Note: the PDK is modified. The flow below ran on IHP SG13G2 with a modified .lib file, in which the cells' delays, pin capacitances and power were randomly rescaled. The results are therefore not those of the original IHP SG13G2. The other PDK files (.lef, .gds, wire RC) are unchanged.

File: src/rtl/mips_hazard_ctrl.sv
// mips_hazard_ctrl: 5-stage MIPS interlock, branch flush and HLT drain control.
// Define FORWARD_EN to compile in the forwarding unit (load-use interlock only).
module mips_hazard_ctrl #(
  parameter int STALL_CNT_W = 16
) (
  input  logic                   clk1,
  input  logic                   reset,
  input  logic                   id_valid,
  input  logic [4:0]             id_rs,
  input  logic [4:0]             id_rt,
  input  logic                   id_use_rs,
  input  logic                   id_use_rt,
  input  logic                   id_wr,
  input  logic [4:0]             id_rd,
  input  logic                   id_load,
  input  logic                   id_halt,
  input  logic                   ex_branch_taken,
  output logic                   issue,
  output logic                   stall,
  output logic [1:0]             fwd_a,
  output logic [1:0]             fwd_b,
  output logic                   halted,
  output logic [1:0]             state,
  output logic [STALL_CNT_W-1:0] stall_count
);
  typedef enum logic [1:0] {RUN = 2'd0, DRAIN = 2'd1, HALTED = 2'd2} state_t;
  state_t          r_state, w_state_nx;
  logic [2:0]      r_v, r_ld;
  logic [2:0][4:0] r_rd;
  logic            w_haz_rs, w_haz_rt, w_hazard, w_run, w_unused;
  function automatic logic hit(input logic [4:0] src, input logic v, input logic [4:0] rd);
    return v && src != 5'd0 && src == rd;
  endfunction
  // slot 0 = EX, 1 = MEM, 2 = WB
`ifdef FORWARD_EN
  assign w_haz_rs = hit(id_rs, r_v[0] & r_ld[0], r_rd[0]);
  assign w_haz_rt = hit(id_rt, r_v[0] & r_ld[0], r_rd[0]);
  assign fwd_a = hit(id_rs, r_v[0] & ~r_ld[0], r_rd[0]) ? 2'd1 : hit(id_rs, r_v[1], r_rd[1]) ? 2'd2 : 2'd0;
  assign fwd_b = hit(id_rt, r_v[0] & ~r_ld[0], r_rd[0]) ? 2'd1 : hit(id_rt, r_v[1], r_rd[1]) ? 2'd2 : 2'd0;
`else
  assign w_haz_rs = hit(id_rs, r_v[0], r_rd[0]) | hit(id_rs, r_v[1], r_rd[1]) | hit(id_rs, r_v[2], r_rd[2]);
  assign w_haz_rt = hit(id_rt, r_v[0], r_rd[0]) | hit(id_rt, r_v[1], r_rd[1]) | hit(id_rt, r_v[2], r_rd[2]);
  assign fwd_a = 2'd0;
  assign fwd_b = 2'd0;
`endif
  assign w_unused = ^{r_v, r_rd, r_ld};
  assign w_hazard = id_valid & ((id_use_rs & w_haz_rs) | (id_use_rt & w_haz_rt));
  assign w_run    = r_state == RUN;
  assign issue    = id_valid & ~w_hazard & ~ex_branch_taken & w_run;
  assign stall    = w_hazard & w_run & ~ex_branch_taken;
  assign halted   = r_state == HALTED;
  assign state    = r_state;
  // HLT sitting alone in WB means the pipe is empty after this edge
  always_comb begin
    w_state_nx = r_state;
    w_state_nx = (w_run && issue && id_halt) ? DRAIN :
                 (r_state == DRAIN && !r_v[0] && !r_v[1]) ? HALTED : r_state;
  end
  always_ff @(posedge clk1 or posedge reset) begin
    if (reset) begin
      r_state     <= RUN;
      r_v         <= '0;
      r_ld        <= '0;
      r_rd        <= '0;
      stall_count <= '0;
    end else begin
      r_state <= w_state_nx;
      r_v     <= {r_v[1:0], issue};
      r_ld    <= {r_ld[1:0], issue & id_load};
      r_rd    <= {r_rd[1:0], id_wr ? id_rd : 5'd0};
      if (stall && !(&stall_count)) stall_count <= stall_count + 1'b1;
    end
  end
endmodule

File: config.mk
export PLATFORM = ihp-sg13g2
export DESIGN_NAME = mips_hazard_ctrl
export DESIGN_NICKNAME = d
export VERILOG_FILES = /design/src/rtl/mips_hazard_ctrl.sv
export SDC_FILE = /design/constraint.sdc
export NUM_CORES = 1
export LEC_CHECK = 0
export BUFFER_PORTS_ARGS = -buffer_cell sg13g2_buf_2
export CORE_UTILIZATION = 53
export DETAILED_ROUTE_END_ITERATION = 12
export HOLD_SLACK_MARGIN = 0.03
export LIB_FILES = /design/modified/sg13g2_stdcell_typ_1p20V_25C.lib
export PLACE_DENSITY = 0.81
export SYNTH_ARGS = -nofsm -noshare
export SYNTH_HDL_FRONTEND = slang
export SYNTH_SLANG_ARGS = --single-unit
File: constraint.sdc
create_clock -name clk1 -period 2.83 [get_ports clk1]
set_clock_uncertainty 0.15 [all_clocks]
set_input_delay 0.566 -clock clk1 [delete_from_list [all_inputs] [get_ports clk1]]
set_output_delay 0.566 -clock clk1 [all_outputs]
set_load 0.01 [all_outputs]
File: ihp-sg13g2_excerpts/config.mk
# Excerpt of ihp-sg13g2/config.mk
# The design's config.mk overrides what is set with ?=.
export DONT_USE_CELLS += \
sg13g2_lgcp_1 \
sg13g2_sighold \
sg13g2_slgcp_1 \
sg13g2_dfrbp_2
export CORE_MARGIN ?= 17.5
export PLACE_DENSITY ?= 0.65
export MIN_ROUTING_LAYER    ?= Metal2
export MAX_ROUTING_LAYER    ?= Metal5
File: ihp-sg13g2_excerpts/tech.lef
# Excerpt of ihp-sg13g2/lef/sg13g2_tech.lef
LAYER Metal1
  TYPE ROUTING ;
  DIRECTION HORIZONTAL ;
  PITCH 0.42 ;
  WIDTH 0.16 ;
END Metal1
LAYER Metal2
  TYPE ROUTING ;
  DIRECTION VERTICAL ;
  PITCH 0.48 ;
  WIDTH 0.20 ;
END Metal2
LAYER Metal3
  TYPE ROUTING ;
  DIRECTION HORIZONTAL ;
  PITCH 0.42 ;
  WIDTH 0.20 ;
END Metal3
LAYER Metal4
  TYPE ROUTING ;
  DIRECTION VERTICAL ;
  PITCH 0.48 ;
  WIDTH 0.20 ;
END Metal4
LAYER Metal5
  TYPE ROUTING ;
  DIRECTION HORIZONTAL ;
  PITCH 0.42 ;
  WIDTH 0.20 ;
END Metal5
# Excerpt of ihp-sg13g2/lef/sg13g2_stdcell.lef
SITE CoreSite
  CLASS CORE ;
  SIZE 0.48 BY 3.78 ;
END CoreSite
File: ihp-sg13g2_excerpts/setRC.tcl
# Excerpt of ihp-sg13g2/setRC.tcl
# kohm/um and pF/um, for estimates until the routed wires are extracted.
set_layer_rc -layer Metal2 -resistance 2.53519E-03 -capacitance 1.69121E-04
set_layer_rc -layer Metal3 -resistance 1.54329E-03 -capacitance 1.82832E-04
set_layer_rc -layer Metal4 -resistance 6.31424E-04 -capacitance 1.66454E-04
set_layer_rc -layer Metal5 -resistance 6.84051E-04 -capacitance 8.57431E-05
set_wire_rc -signal -resistance 2.07259E-03 -capacitance 1.73072E-04
set_wire_rc -clock -resistance 2.48603E-03 -capacitance 1.44812E-04
File: ihp-sg13g2_excerpts/modified/cells.lib
/* modified .lib (not the original values) */
/* An excerpt, not the whole library; the values are the modified ones that the flow read. It holds,
   for a selection of cell families, the type with the most instances after synthesis (run 1). It
   also covers part of the worst setup path after synthesis (run 1). Delay tables are given for some
   arcs of that path, cut to the rows and columns near its slews and loads. Where several tables fit
   an arc's edges, the slowest sets its delay; tables that set no delay on this path are left out.
   The other tables are samples, cut to their first index points. Everything else is left out. */
/* /design/modified/sg13g2_stdcell_typ_1p20V_25C.lib (modified) */
library (sg13g2_stdcell_typ_1p20V_25C) {
  delay_model : table_lookup;
  capacitive_load_unit (1,pf);
  leakage_power_unit : "1pW";
  time_unit : "1ns";
  voltage_unit : "1V";
  nom_voltage : 1.2;
  power_lut_template (POWER_7x7ds1) {
    variable_1 : input_transition_time;
    variable_2 : total_output_net_capacitance;
  }
  lu_table_template (TIMING_DELAY_7x7ds1) {
    variable_1 : input_net_transition;
    variable_2 : total_output_net_capacitance;
  }
  power_lut_template (passive_POWER_7x1ds1) {
    variable_1 : input_transition_time;
  }
  cell (sg13g2_a21o_1) {
    area : 12.7008;
    cell_leakage_power : 177.292;
    pin (X) {
      direction : "output";
      function : "((A1*A2)+B1)";
    }
    pin (A1) {
      direction : "input";
      capacitance : 0.0026904;
    }
    pin (A2) {
      direction : "input";
      capacitance : 0.00277927;
    }
    pin (B1) {
      direction : "input";
      capacitance : 0.00260531;
    }
  }
  cell (sg13g2_a21oi_2) {
    area : 14.5152;
    pin (Y) {
      direction : "output";
      function : "!((A1*A2)+B1)";
      timing () {
        related_pin : "A2";
        timing_sense : negative_unate;
        timing_type : combinational;
        cell_rise (TIMING_DELAY_7x7ds1) {
          index_1 ("0.0966, 0.174");
          index_2 ("0.001, 0.0468");
          values ( \
            "0.120179, 0.33485", \
            "0.144639, 0.377437" \
          );
        }
      }
    }
    pin (A1) {
      direction : "input";
      capacitance : 0.00575491;
    }
    pin (A2) {
      direction : "input";
      capacitance : 0.00601948;
    }
    pin (B1) {
      direction : "input";
      capacitance : 0.00558371;
    }
  }
  cell (sg13g2_and2_1) {
    area : 9.072;
    cell_leakage_power : 209.167;
    pin (X) {
      direction : "output";
      function : "(A*B)";
      timing () {
        related_pin : "A";
        timing_sense : positive_unate;
        timing_type : combinational;
        cell_rise (TIMING_DELAY_7x7ds1) {
          index_1 ("0.0186, 0.0966, 0.174");
          index_2 ("0.001, 0.0234, 0.039");
          values ( \
            "0.107402, 0.218833, 0.289632", \
            "0.159549, 0.272557, 0.343233", \
            "0.19377, 0.308116, 0.379158" \
          );
        }
      }
      internal_power () {
        related_pin : "B";
        rise_power (POWER_7x7ds1) {
          index_1 ("0.0186, 0.0966");
          index_2 ("0.001, 0.0234, 0.039");
          values ( \
            "0.00516508, 0.00543111, 0.00543266", \
            "0.00500213, 0.00524027, 0.00530394" \
          );
        }
      }
    }
    pin (A) {
      direction : "input";
      capacitance : 0.00274596;
    }
    pin (B) {
      direction : "input";
      capacitance : 0.00273901;
    }
  }
  cell (sg13g2_buf_1) {
    area : 7.2576;
    cell_leakage_power : 170.991;
    pin (X) {
      direction : "output";
      function : "A";
      timing () {
        related_pin : "A";
        timing_sense : positive_unate;
        timing_type : combinational;
        cell_rise (TIMING_DELAY_7x7ds1) {
          index_1 ("0.0186, 0.0966, 0.174");
          index_2 ("0.001, 0.0234, 0.039");
          values ( \
            "0.0720663, 0.167207, 0.230392", \
            "0.120313, 0.216381, 0.279669", \
            "0.150493, 0.24763, 0.310797" \
          );
        }
      }
    }
    pin (A) {
      direction : "input";
      capacitance : 0.00212759;
    }
  }
  cell (sg13g2_dfrbpq_1) {
    area : 48.9888;
    cell_leakage_power : 837.246;
    pin (Q) {
      direction : "output";
      function : "IQ";
      timing () {
        related_pin : "CLK";
        timing_sense : non_unate;
        timing_type : rising_edge;
        cell_rise (TIMING_DELAY_7x7ds1) {
          index_1 ("0.0186, 0.0966");
          index_2 ("0.001, 0.0234, 0.039");
          values ( \
            "0.239157, 0.338981, 0.405254", \
            "0.296641, 0.397344, 0.463795" \
          );
        }
      }
    }
    pin (CLK) {
      direction : "input";
      capacitance : 0.00279738;
      internal_power () {
        rise_power (passive_POWER_7x1ds1) {
          index_1 ("0.0186, 0.0966");
          values ( \
            "0.0108259, 0.0104473" \
          );
        }
      }
    }
    pin (D) {
      direction : "input";
      capacitance : 0.00143382;
    }
    pin (RESET_B) {
      direction : "input";
      capacitance : 0.00513753;
    }
    ff (IQ,IQN) {
      clear : "RESET_B'";
      clocked_on : "CLK";
      next_state : "D";
    }
  }
  cell (sg13g2_inv_1) {
    area : 5.4432;
    cell_leakage_power : 112.776;
    pin (Y) {
      direction : "output";
      function : "!(A)";
      timing () {
        related_pin : "A";
        timing_sense : negative_unate;
        timing_type : combinational;
        cell_rise (TIMING_DELAY_7x7ds1) {
          index_1 ("0.0186, 0.0966, 0.174");
          index_2 ("0.001, 0.0234, 0.039");
          values ( \
            "0.0234438, 0.0967825, 0.146076", \
            "0.0454101, 0.145212, 0.19647", \
            "0.0563836, 0.183574, 0.24081" \
          );
        }
      }
    }
    pin (A) {
      direction : "input";
      capacitance : 0.00240866;
    }
  }
  cell (sg13g2_mux2_1) {
    area : 18.144;
    cell_leakage_power : 236.485;
    pin (X) {
      direction : "output";
      function : "(!S*A0)+(S*A1)";
      timing () {
        related_pin : "S";
        timing_sense : negative_unate;
        timing_type : combinational;
        when : "(A0 * !A1)";
        cell_fall (TIMING_DELAY_7x7ds1) {
          index_1 ("0.0966, 0.174, 0.3294");
          index_2 ("0.001, 0.0234");
          values ( \
            "0.264868, 0.366515", \
            "0.29763, 0.399096", \
            "0.344624, 0.446235" \
          );
        }
      }
    }
    pin (A0) {
      direction : "input";
      capacitance : 0.00275274;
    }
    pin (A1) {
      direction : "input";
      capacitance : 0.00285576;
    }
    pin (S) {
      direction : "input";
      capacitance : 0.00499981;
    }
  }
  cell (sg13g2_nand2_1) {
    area : 7.2576;
    cell_leakage_power : 85.3079;
    pin (Y) {
      direction : "output";
      function : "!(A*B)";
      timing () {
        related_pin : "A";
        timing_sense : negative_unate;
        timing_type : combinational;
        cell_rise (TIMING_DELAY_7x7ds1) {
          index_1 ("0.0186, 0.0966, 0.174");
          index_2 ("0.001, 0.0234");
          values ( \
            "0.0236267, 0.0903347", \
            "0.0454538, 0.134694", \
            "0.0563465, 0.16984" \
          );
        }
      }
    }
    pin (A) {
      direction : "input";
      capacitance : 0.00268391;
    }
    pin (B) {
      direction : "input";
      capacitance : 0.00276965;
    }
  }
  cell (sg13g2_nor2_2) {
    area : 10.8864;
    pin (Y) {
      direction : "output";
      function : "!(A+B)";
      timing () {
        related_pin : "A";
        timing_sense : negative_unate;
        timing_type : combinational;
        cell_fall (TIMING_DELAY_7x7ds1) {
          index_1 ("0.0186, 0.0966, 0.174, 0.3294");
          index_2 ("0.001, 0.0234");
          values ( \
            "0.0387775, 0.0833397", \
            "0.0801794, 0.150824", \
            "0.103466, 0.196452", \
            "0.134717, 0.263282" \
          );
        }
      }
    }
    pin (A) {
      direction : "input";
      capacitance : 0.00458462;
    }
    pin (B) {
      direction : "input";
      capacitance : 0.00442741;
    }
  }
  cell (sg13g2_nor4_1) {
    area : 10.8864;
    cell_leakage_power : 95.7713;
    pin (Y) {
      direction : "output";
      function : "!(A+B+C+D)";
      timing () {
        related_pin : "B";
        timing_sense : negative_unate;
        timing_type : combinational;
        cell_rise (TIMING_DELAY_7x7ds1) {
          index_1 ("0.0186, 0.0966");
          index_2 ("0.001, 0.0234, 0.039");
          values ( \
            "0.181996, 0.619618, 0.920135", \
            "0.223097, 0.662735, 0.964235" \
          );
        }
      }
    }
    pin (A) {
      direction : "input";
      capacitance : 0.00235953;
    }
    pin (B) {
      direction : "input";
      capacitance : 0.00237237;
    }
    pin (C) {
      direction : "input";
      capacitance : 0.00234814;
    }
    pin (D) {
      direction : "input";
      capacitance : 0.00223775;
    }
  }
  cell (sg13g2_nor4_2) {
    area : 21.7728;
    pin (Y) {
      direction : "output";
      function : "!(A+B+C+D)";
      timing () {
        related_pin : "A";
        timing_sense : negative_unate;
        timing_type : combinational;
        cell_rise (TIMING_DELAY_7x7ds1) {
          index_1 ("0.0186, 0.0966, 0.174");
          index_2 ("0.001, 0.0468");
          values ( \
            "0.182375, 0.633227", \
            "0.224122, 0.675877", \
            "0.251435, 0.707913" \
          );
        }
      }
    }
    pin (A) {
      direction : "input";
      capacitance : 0.00454952;
    }
    pin (B) {
      direction : "input";
      capacitance : 0.00451656;
    }
    pin (C) {
      direction : "input";
      capacitance : 0.00448093;
    }
    pin (D) {
      direction : "input";
      capacitance : 0.00437184;
    }
  }
  cell (sg13g2_o21ai_1) {
    area : 9.072;
    cell_leakage_power : 188.694;
    pin (Y) {
      direction : "output";
      function : "!((A1+A2)*B1)";
      timing () {
        related_pin : "A1";
        timing_sense : negative_unate;
        timing_type : combinational;
        cell_rise (TIMING_DELAY_7x7ds1) {
          index_1 ("0.0186, 0.0966, 0.174");
          index_2 ("0.001, 0.0234, 0.039");
          values ( \
            "0.100931, 0.337677, 0.499786", \
            "0.143976, 0.386608, 0.549145", \
            "0.171965, 0.428485, 0.591616" \
          );
        }
      }
    }
    pin (A1) {
      direction : "input";
      capacitance : 0.00256238;
    }
    pin (A2) {
      direction : "input";
      capacitance : 0.00253886;
    }
    pin (B1) {
      direction : "input";
      capacitance : 0.00243932;
    }
  }
  cell (sg13g2_or4_1) {
    area : 14.5152;
    cell_leakage_power : 112.939;
    pin (X) {
      direction : "output";
      function : "(A+B+C+D)";
      timing () {
        related_pin : "A";
        timing_sense : positive_unate;
        timing_type : combinational;
        cell_rise (TIMING_DELAY_7x7ds1) {
          index_1 ("0.0186, 0.0966, 0.174");
          index_2 ("0.001, 0.0234");
          values ( \
            "0.0695765, 0.141307", \
            "0.113949, 0.185522", \
            "0.144611, 0.217456" \
          );
        }
      }
    }
    pin (A) {
      direction : "input";
      capacitance : 0.00194089;
    }
    pin (B) {
      direction : "input";
      capacitance : 0.00187286;
    }
    pin (C) {
      direction : "input";
      capacitance : 0.00184829;
    }
    pin (D) {
      direction : "input";
      capacitance : 0.00178672;
    }
  }
  cell (sg13g2_tielo) {
    area : 7.2576;
    cell_leakage_power : 72.31;
    pin (L_LO) {
      direction : "output";
      function : "0";
    }
  }
  cell (sg13g2_xor2_1) {
    area : 14.5152;
    cell_leakage_power : 190.362;
    pin (X) {
      direction : "output";
      function : "(A^B)";
      timing () {
        related_pin : "B";
        timing_sense : positive_unate;
        timing_type : combinational;
        when : "!A";
        cell_fall (TIMING_DELAY_7x7ds1) {
          index_1 ("0.0186, 0.0966");
          index_2 ("0.001, 0.0234");
          values ( \
            "0.112541, 0.197208", \
            "0.155927, 0.242602" \
          );
        }
      }
      internal_power () {
        related_pin : "B";
        rise_power (POWER_7x7ds1) {
          index_1 ("0.0186, 0.0966");
          index_2 ("0.001, 0.0234, 0.039");
          values ( \
            "0.00675361, 0.00635567, 0.00614993", \
            "0.00609129, 0.00603853, 0.00590561" \
          );
        }
      }
    }
    pin (A) {
      direction : "input";
      capacitance : 0.00505584;
    }
    pin (B) {
      direction : "input";
      capacitance : 0.00451934;
    }
  }
}
The following results are with the modified .lib, not the original.
## After elaboration in Yosys (flattened, before gate mapping)

Index checks and enable logic that the tools add are counted.

- Add/sub/neg operators: 1
- Equal/unequal tests: 8
- Multiplexer cells: 3
- Bitwise logic cells: 15
- Reductions and logical operators: 25

Operators with widths:

| kind | count |
|---|---|
| 5-bit == test | 6 |
| 1-bit logical AND | 17 |
| 16-bit by 1-bit adder with 16-bit output (second input constant) | 1 |
| 16-bit AND reduction | 1 |
| 5-bit nonzero test | 2 |
| 1-bit AND | 8 |
| 5-bit 2-to-1 mux | 1 |
| 1-bit bitwise OR | 5 |
| 2-bit 2-to-1 mux | 2 |
| 1-bit logical NOT | 3 |
| 2-bit by 1-bit == test with 1-bit output (second input constant) | 1 |
| 2-bit == test (second input constant) | 1 |
| 2-bit logical NOT | 1 |
| 1-bit inverter | 2 |
| 2-bit nonzero test | 1 |

- Register bits: 36
- Bits of input ports: 24
- Logic and storage cells: 58

## Depth between registers and ports, before layout

Gate-level depths: netlist (run 1).

- Depth after elaboration: 15
- Mapped depth: 8

## Least setup slack after synthesis (run 1)

OpenSTA, ideal clock, no wires.

- Path kind: input-to-reg
- Start point: input id_rt[4]
- End point: register stall_count[14]
- Setup time: 197 ps
- Data arrival time: 1981 ps
- Setup slack: 502 ps
- Stages on the path: 7
- Cells stage by stage: xor2_1 -> nor4_2 -> a22oi_1 -> a21oi_2 -> nor2_2 -> nor4_1 -> mux2_1

- Longest elaborated chain between the ends: 11
- Elaborated cells between the ends (all ways): 18
- Those cells by class: eq/ne (3); bitwise (7); reduce/logical (8)

Ends and longest elaborated chain:

| element | RTL line | text |
|---|---|---|
| from (decl) | 10 | `input logic [4:0] id_rt,` |
| 5-bit nonzero test | 32 | `return v && src != 5'd0 && src == rd;` |
| 1-bit logical AND (2 in a row) | 32 |  |
| 1-bit bitwise OR | 42 | `assign w_haz_rt = hit(id_rt, r_v[0], r_rd[0]) \| hit(id_rt, r_v[1], r_rd[1]) \| hit(id_rt, r_v[2], r_rd[2]);` |
| 1-bit bitwise OR (*) | 42 |  |
| 1-bit AND (*) | 47 | `assign w_hazard = id_valid & ((id_use_rs & w_haz_rs) \| (id_use_rt & w_haz_rt));` |
| 1-bit bitwise OR (*) | 47 |  |
| 1-bit AND (*) | 47 |  |
| 1-bit AND (*) (2 in a row) | 50 | `assign stall = w_hazard & w_run & ~ex_branch_taken;` |
| 1-bit logical AND (*) | 71 | `if (stall && !(&stall_count)) stall_count <= stall_count + 1'b1;` |
| to (signal assigned) | 71 |  |
| to (decl) | 24 | `output logic [STALL_CNT_W-1:0] stall_count` |

Every way passes the cells marked *; elsewhere a longest branch is shown, timed or not.
A chain may end at the register's enable or synchronous reset.

## Worst setup path after layout (run 1)

- Start point: input id_rs[1]
- End point: output stall

- Longest elaborated chain between the ends: 10
- Elaborated cells between the ends (all ways): 17
- Those cells by class: eq/ne (3); bitwise (7); reduce/logical (7)

Ends and longest elaborated chain:

| element | RTL line | text |
|---|---|---|
| from (decl) | 9 | `input logic [4:0] id_rs,` |
| 5-bit nonzero test | 32 |  |
| 1-bit logical AND (2 in a row) | 32 |  |
| 1-bit bitwise OR | 41 | `assign w_haz_rs = hit(id_rs, r_v[0], r_rd[0]) \| hit(id_rs, r_v[1], r_rd[1]) \| hit(id_rs, r_v[2], r_rd[2]);` |
| 1-bit bitwise OR (*) | 41 |  |
| 1-bit AND (*) | 47 |  |
| 1-bit bitwise OR (*) | 47 |  |
| 1-bit AND (*) | 47 |  |
| 1-bit AND (*) (2 in a row) | 50 |  |
| to (decl) | 19 | `output logic stall,` |

Marks and branches as above.

## The excerpt's cells in the synthesized netlist (run 1)

Cells by type:

| cell | count | area (sq um) |
|---|---|---|
| dfrbpq_1 | 36 | 1763.6 |
| xor2_1 | 31 | 450.0 |
| inv_1 | 12 | 65.3 |
| and2_1 | 9 | 81.6 |
| nor4_1 | 6 | 65.3 |
| nor2_2 | 5 | 54.4 |
| buf_1 | 5 | 36.3 |
| nand2_1 | 5 | 36.3 |
| o21ai_1 | 4 | 36.3 |
| nor4_2 | 3 | 65.3 |
| or4_1 | 3 | 43.5 |
| a21o_1 | 3 | 38.1 |
| mux2_1 | 2 | 36.3 |
| a21oi_2 | 2 | 29.0 |
| tielo | 1 | 7.3 |
| types not in the excerpt (11) | 40 | 451.7 |
| total | 167 | 3260.4 |

## Slew, load and delay along the worst setup path after synthesis (run 1)

OpenSTA, ideal clock, no wires.

- Path kind: input-to-reg
- Arrival at the input port: 0.5660 ns

Arcs:

| cell | pins | transitions | input slew (ns) | load capacitance (pF) | cell delay (ns) | output arrival (ns) |
|---|---|---|---|---|---|---|
| xor2_1 | B to X | fall to fall | 0.0000 | 0.0046 | 0.1157 | 0.6817 |
| nor4_2 | A to Y | fall to rise | 0.0740 | 0.0030 | 0.2322 | 0.9139 |
| a22oi_1 | A1 to Y | rise to fall | 0.1528 | 0.0059 | 0.1788 | 1.0927 |
| a21oi_2 | A2 to Y | fall to rise | 0.1261 | 0.0096 | 0.1709 | 1.2636 |
| nor2_2 | A to Y | rise to fall | 0.1138 | 0.0070 | 0.1056 | 1.3693 |
| nor4_1 | B to Y | fall to rise | 0.0657 | 0.0050 | 0.2861 | 1.6553 |
| mux2_1 | S to X | rise to fall | 0.2608 | 0.0014 | 0.3259 | 1.9812 |

- Data arrival time: 1.9812 ns
- Data required time: 2.4829 ns
- Setup slack: 0.5017 ns

The following results are with the modified .lib, not the original.
==> reports/qor.csv, run 1 <==
stage,metric,value,unit
clocking,ctsHoldBuffers,0,
power_and_ir_drop,power.density,240.4,nW/µm²
placement,port_buffers,43,
power_and_ir_drop,vdd_drop_max,0.001615,V
timing,fin_setup_tns,0,ps
detailed_routing,drt-vias-per-instance,5.325,
timing,min_period,2679,ps
floorplanning,die_h,113.4,µm
detailed_routing,via_count,1214,
layout,fillCellCount,297,
status,outcome,"complete, no violations",
detailed_routing,antenna_left,0,
global_routing,grt_pass1_vias,1331,
timing,worst_pin_slew,319.1,ps
hold_path,worstHoldPathType,register to register,
timing,relSlewSlack,87.27,%
floorplanning,num_rows,20,
worst_setup_path,crit_slowest_cell,nor4_2,
global_routing,grt_first_pass_wirelength,7984,µm
synth,yosysTopAreaCellShare,54.09,%
clocking,cts_sinks,36,
flow_run,maxCapViolCount,0,
worst_setup_path,max_stage_delay,270,ps
synth,synth_cells,167,
clocking,clock_tree.root_cell,buf_4,
clocking,cts.htree.levels,3,
detailed_routing,wl_per_cell,22.50,µm
timing,hold_viol,0,
clocking,numCtsBuffers,9,
layout,antenna_cells,0,
timing,timing.fmax,373.3,MHz
worst_setup_path,cp.arrival,1960,ps
floorplanning,core_area,5879,µm²
synth,synthMostInstantiatedCell,dfrbpq_1,
synth,yosysWarnings,1,
clocking,clk_latency,330,ps
timing,final_max_slew_viol_count,0,
synth,synth.area.top_cells,"dfrbpq_1 54%, xor2_1 14%, xnor2_1 5.3%, and2_1 2.5%, inv_1 2.0%",
worst_setup_path,worstPathRequired,2110,ps
global_routing,grt_start_max_net_pins,9,
synth,netlist_area,3260,µm²
layout,drive_gt1_share,32.46,%
clocking,cts_tree,done,
timing,fin_crit_sh,94.66,%
synth,syn_avg_cell_area,19.52,µm²
synth,synth_cell_types,26,
detailed_routing,route.detailed.drc,0,
global_routing,overflow,0,
worst_setup_path,worstPathMaxFanout,4,
clocking,clk_path_buf_depth,2,
synth,ys_seq_elements,36,
synth,synth_commonest_cells,"36 x dfrbpq_1, 31 x xor2_1, 12 x inv_1, 12 x xnor2_1, 9 x and2_1",
power_and_ir_drop,power.total,935.2,µW
layout,nNetsFinal,250,
synth,synth_largest_area_cell,dfrbpq_1,
detailed_routing,drt-initial-drc-count,43,
floorplanning,start_util,55.46,%
worst_setup_path,crit_path_cell_trace,"buf_2, xor2_1, nor4_2, a22oi_1, a21oi_2, nor2_2, nor2_2, buf_2",
global_routing,antenna_found_initial,0,
placement,dpl.hpwl,4187,µm
layout,syn2layout_area_growth,19.31,%
clocking,clk_pin_slew,60,ps
floorplanning,fp.dieW,113.4,µm
worst_setup_path,cp-end-kind,output pin,
worst_setup_path,critical_path_class,input pin to output pin,
global_routing,grt.total_usage,5.673,%
synth,ys.flop_type,dfrbpq_1,
floorplanning,taps,0,
floorplanning,die_area,12870,µm²
power_and_ir_drop,leakage,187.5,nW
timing,setup_violations,0,
clocking,cts.repair.resized,0,
worst_setup_path,startpoint_type,input pin,
timing,rsz0062_at_grt,false,
clocking,post_cts.repair.setup_buffers,0,
timing,drv_fanout,0,
detailed_routing,wl,5130,µm
placement,gp_congestion,0.4899,
detailed_routing,drt-pass1-iter-count,4,
floorplanning,io_pins,49,
synth,seq_area_frac_synth,54.09,%
## state kept, by name, summed over array words and instances, names as in the netlist
register	count
r_rd	15
r_v	3
state	2
stall_count	16
## through the flow
step	utilization, %	hold slack, ps	instance area, µm²	instances	worst slack [ps]
CTS	65.74	224.0	3865	228	92.77
global placement	62.90	192.3	3698	215	104.6
global route	66.17	231.0	3890	228	17.35
finish	66.17	217.0	3890	228	151.0
floorplan	-	190.0	3282	170	501.7
detailed placement	62.90	206.6	3698	215	75.63
## kinds of logic (layout without fill, tap and decap cells)
| group | count (synthesis) | in the layout | share of synthesized area [%] |
|---|---|---|---|
| AO/OA/AOI/OAI | 12 | 12 | 4.116 |
| XOR/XNOR | 43 | 43 | 19.14 |
| buffers and inverters | 18 | 76 | 3.562 |
| flip-flops | 36 | 36 | 54.09 |
| multiplexers | 2 | 2 | 1.113 |
| other | 1 | 4 | 0.2226 |
| AND/OR/NAND/NOR | 55 | 55 | 17.75 |
## placed cells by master, fill, tap and decap left out, types with 5 or more instances in the layout
master    synthesis  routed
and2_1            9       9
buf_1             5       6
nand2_1           5       5
xor2_1           31      31
nor2_1            6       5
dfrbpq_1         36      36
inv_1            12      12
buf_4             1       9
nor3_1            6       6
nor2_2            5       6
buf_2             0      48
nor4_2            3       5
xnor2_1          12      12
## routing by layer
metal,part of all wire [%],routed length (µm),up-vias,global-route usage [%]
Metal4,1.5,78,2,0
Metal3,42,2173,16,8.971
Metal5,0.29,15,-,0
Metal1,-,-,697,-
Metal2,56,2862,499,14.34
## area by class of cell
class                      count  area (µm²)  share of cell area, %
sequential                    36        1764                  45.34
multi-input combinational    112        1399                  35.96
tie                            4       29.03                 0.7463
clock buffer                  13       166.9                  4.291
timing repair buffer          51       466.3                  11.99
inverter                      12       65.32                  1.679
## worst max-delay path: cells and delay by family
kind	cells	cell delay [ps]
simple gates	3	530
buf+inv	2	290
xor+xnor	1	170
compound gates	2	410
## final timing paths
path,end,slack [ps],startpoint,cells past startpoint
worst max-delay path,stall,150,id_rs[1],8
worst min-delay path,r_rd[12],220,r_rd[7],0
worst max register to register,stall_count[3],450,r_rd[6],9
worst min register to register,r_rd[12],220,r_rd[7],0
max in group asynchronous,stall_count[13],1330,reset,4
min in group asynchronous,r_rd[2],420,reset,2
## where the power goes
group | total (mW) | internal (mW) | switching [mW]
clock network | 0.195 | 0.0826 | 0.112
registers | 0.683 | 0.674 | 0.00896
logic | 0.0571 | 0.0257 | 0.0313
total | 0.935 | 0.783 | 0.152
No activity file was read; power rests on OpenSTA's default activity.
==> run 2, diff against run 1 <==
- ABC_AREA: unset -> 1
- CORE_UTILIZATION: 53 -> 55
- PLACE_DENSITY: 0.81 -> 0.82
The following results are with the modified .lib, not the original.
==> reports/qor.csv, run 2 <==
stage,metric,value,unit,change
status,outcome,"complete, no violations",,unchanged
worst_setup_path,regToRegEndpoint,stall_count[6],,was stall_count[3]
worst_setup_path,cp-startpoint,stall_count[0],,was id_rs[1]
worst_setup_path,rr_worst_depth,13,,was 9
timing,rsz0062_at_grt,false,,unchanged
detailed_routing,routedLengthmetal2,3406,µm,was 2862 µm
flow_run,maxCapViolCount,0,,unchanged
clocking,clk_path_buf_depth,2,,unchanged
clocking,cts.repair.resized,0,,unchanged
timing,final_max_slew_viol_count,0,,unchanged
floorplanning,num_rows,21,,was 20
floorplanning,taps,0,,unchanged
worst_setup_path,cp.arrival,2430,ps,was 1960 ps
layout,instances_no_fill,305,,was 228
floorplanning,core_area,6439,µm²,was 5879 µm²
floorplanning,io_pins,49,,unchanged
detailed_routing,drt-initial-drc-count,106,,was 43
synth,synthMostInstantiatedCell,nand2_1,,was dfrbpq_1
synth,synth_cell_types,24,,was 26
global_routing,overflow,0,,unchanged
floorplanning,die_h,116.6,µm,was 113.4 µm
worst_setup_path,crit_slowest_cell,dfrbpq_1,,was nor4_2
worst_setup_path,worstPathRequired,2830,ps,was 2110 ps
placement,dpl.hpwl,4837,µm,was 4187 µm
timing,worst_pin_slew,309.8,ps,was 319.1 ps
worst_setup_path,cp-end-kind,register,,was output pin
layout,antenna_cells,0,,unchanged
worst_setup_path,critical_path_class,register to register,,was input pin to output pin
worst_setup_path,cp_num_buf_inv,4,,was 2
detailed_routing,antenna_left,0,,unchanged
timing,min_period,2431,ps,was 2679 ps
detailed_routing,wl,6037,µm,was 5130 µm
placement,gp_congestion,0.5276,,was 0.4899
synth,seq_area_frac_synth,48.17,%,was 54.09%
worst_setup_path,path_depth,13,,was 8
synth,netlist_area,3661,µm²,was 3260 µm²
detailed_routing,drt-pass1-iter-count,4,,unchanged
layout,nNetsFinal,327,,was 250
clocking,cts.htree.levels,3,,unchanged
layout,mostFrequentLayoutCells,"71 x nand2_1, 48 x buf_2, 36 x dfrbpq_1, 28 x inv_1, 20 x xnor2_1",,"was 48 x buf_2, 36 x dfrbpq_1, 31 x xor2_1, 12 x inv_1, 12 x xnor2_1"
timing,relSlewSlack,87.64,%,was 87.27%
detailed_routing,route.detailed.drc,0,,unchanged
placement,placed_cells,292,,was 215
placement,port_buffers,43,,unchanged
power_and_ir_drop,vdd_drop_max,0.001597,V,was 0.001615 V
synth,synth_largest_area_cell,dfrbpq_1,,unchanged
detailed_routing,wl_metal3,2583,µm,was 2173 µm
worst_setup_path,crit_path_frequent_cell,nand4_1,,
timing,drv_fanout,0,,unchanged
detailed_routing,via_count,1553,,was 1214
clocking,clock_tree.root_cell,buf_4,,unchanged
synth,syn_avg_cell_area,15.07,µm²,was 19.52 µm²
synth,ys.flop_type,dfrbpq_1,,unchanged
layout,final_common_cell,nand2_1,,was buf_2
timing,timing.fmax,411.3,MHz,was 373.3 MHz
worst_setup_path,r2r-start,stall_count[0],,was r_rd[6]
layout,fillCellCount,320,,was 297
detailed_routing,wl_per_cell,19.79,µm,was 22.50 µm
detailed_routing,drt-vias-per-instance,5.092,,was 5.325
clocking,clk_latency,330,ps,about the same
detailed_routing,route.metal4.wl,47,µm,was 78 µm
clocking,numCtsBuffers,9,,unchanged
layout,reg.largest.list,"stall_count (16), r_rd (15), r_v (3)",,unchanged
synth,synth_cells,243,,was 167
clocking,clk_pin_slew,60,ps,about the same
synth,synth_commonest_cells,"71 x nand2_1, 36 x dfrbpq_1, 28 x inv_1",,"was 36 x dfrbpq_1, 31 x xor2_1, 12 x inv_1, 12 x xnor2_1, 9 x and2_1"
worst_setup_path,crit_end,stall_count[6],,was stall
worst_setup_path,crit_path_cell_trace,"nand3_1, inv_1, nand4_1, inv_1, nand4_1, inv_2, nand4_1, nor2b_2, nand2b_2, nand2_2, buf_1, nand2_1, nand2_2",,"was buf_2, xor2_1, nor4_2, a22oi_1, a21oi_2, nor2_2, nor2_2, buf_2"
floorplanning,fp.dieW,116.6,µm,was 113.4 µm
layout,largest_register_ffs,16,,unchanged
global_routing,grt_start_max_net_pins,9,,unchanged
floorplanning,die_area,13590,µm²,was 12870 µm²
synth,yosysWarnings,1,,unchanged
worst_setup_path,max_stage_delay,400,ps,was 270 ps
worst_setup_path,startpoint_type,register,,was input pin
synth,synth.area.top_cells,"dfrbpq_1 48%, nand2_1 14%, xnor2_1 7.9%, inv_1 4.2%, xor2_1 3.6%",,"was dfrbpq_1 54%, xor2_1 14%, xnor2_1 5.3%, and2_1 2.5%, inv_1 2.0%"
floorplanning,start_util,56.86,%,was 55.46%
layout,regMostFlops,stall_count,,unchanged
global_routing,grt.total_usage,6.495,%,was 5.673%
clocking,ctsHoldBuffers,0,,unchanged
timing,hold_viol,0,,unchanged
synth,yosysTopAreaCellShare,48.17,%,was 54.09%
global_routing,antenna_found_initial,0,,unchanged
timing,fin_setup_tns,0,ps,unchanged
clocking,cts_sinks,36,,unchanged
hold_path,worstHoldPathType,register to register,,unchanged
layout,drive_gt1_share,23.28,%,was 32.46%
synth,ys_seq_elements,36,,unchanged
global_routing,grt_first_pass_wirelength,9986,µm,was 7984 µm
layout,syn2layout_area_growth,14.97,%,was 19.31%
timing,fin_crit_sh,85.91,%,was 94.66%
worst_setup_path,crit_family,simple AND/OR/NAND/NOR gates,,unchanged
clocking,cts_tree,done,,unchanged
timing,setup_violations,0,,unchanged
global_routing,grt_pass1_vias,1621,,was 1331
worst_setup_path,worstPathMaxFanout,7,,was 4
worst_setup_path,reg2reg_slack,400,ps,was 450 ps
power_and_ir_drop,power.density,219.4,nW/µm²,was 240.4 nW/µm²
power_and_ir_drop,leakage,210.4,nW,was 187.5 nW
clocking,post_cts.repair.setup_buffers,0,,unchanged
## run 2: routing by layer
metal   global-route usage [%]  up-vias  share of wire, %
Metal1                       -      899                 -
Metal2                   17.89      642                56
Metal3                   9.275       12                43
Metal4                       0        0              0.78
Metal5                       0        -                 0
## run 2: final cells by class
class	count	area, µm²	share of cell area [%]
Sequential cell	36	1764	41.90
Multi-Input combinational cell	170	1615	38.36
Timing Repair Buffer	52	457.2	10.86
Inverter	30	177.8	4.224
Clock buffer	13	166.9	3.966
Tie cell	4	29.03	0.6897
## run 2: per-stage QoR
stage	setup slack [ps]	hold WS, ps	util (%)	power (mW)	cell area (µm²)
final	398.7	224.0	65.37	0.9236	4209
after global routing	130.6	230.2	65.37	0.9571	4209
after CTS	396.2	223.7	65.37	0.9283	4209
after detailed placement	357.5	199.0	62.78	0.7409	4042
after global placement	421.9	197.4	62.78	0.7390	4042
after floorplan	809.1	178.6	-	0.7218	3683
## run 2: worst min-delay path by stage
stage | start | endpoint | slack (ps) | depth (start not counted)
after floorplan | r_v[1] | r_v[2] | 180 | 0
after global placement | r_rd[1] | r_rd[6] | 200 | 0
after detailed placement | r_rd[9] | r_rd[14] | 200 | 0
after CTS | r_rd[9] | r_rd[14] | 220 | 0
after global routing | r_rd[9] | r_rd[14] | 230 | 0
final | r_rd[9] | r_rd[14] | 220 | 0
## run 2: cells by family after synthesis
kind of cell / synth area share (%)
buffers and inverters: 7.532
XOR/XNOR: 11.50
AND/OR/NAND/NOR: 30.87
AO/OA/AOI/OAI: 1.734
flip-flops: 48.17
other: 0.1982
## run 2: power breakdown
| part | internal, mW | total, mW | switching (mW) |
|---|---|---|---|
| Sequential | 0.677 | 0.682 | 0.00523 |
| Clock | 0.0826 | 0.194 | 0.111 |
| Combinational | 0.0196 | 0.0477 | 0.0281 |
| Total | 0.779 | 0.924 | 0.144 |
## run 2: worst reg2reg max path, stage delays in order, from the launching register on
cell and delay [ps]:
dfrbpq_1 400, nand3_1 170, inv_1 60, nand4_1 170, inv_1 70, nand4_1 160
inv_2 70, nand4_1 190, nor2b_2 200, nand2b_2 80, nand2_2 110, buf_1 270
nand2_1 110, nand2_2 50
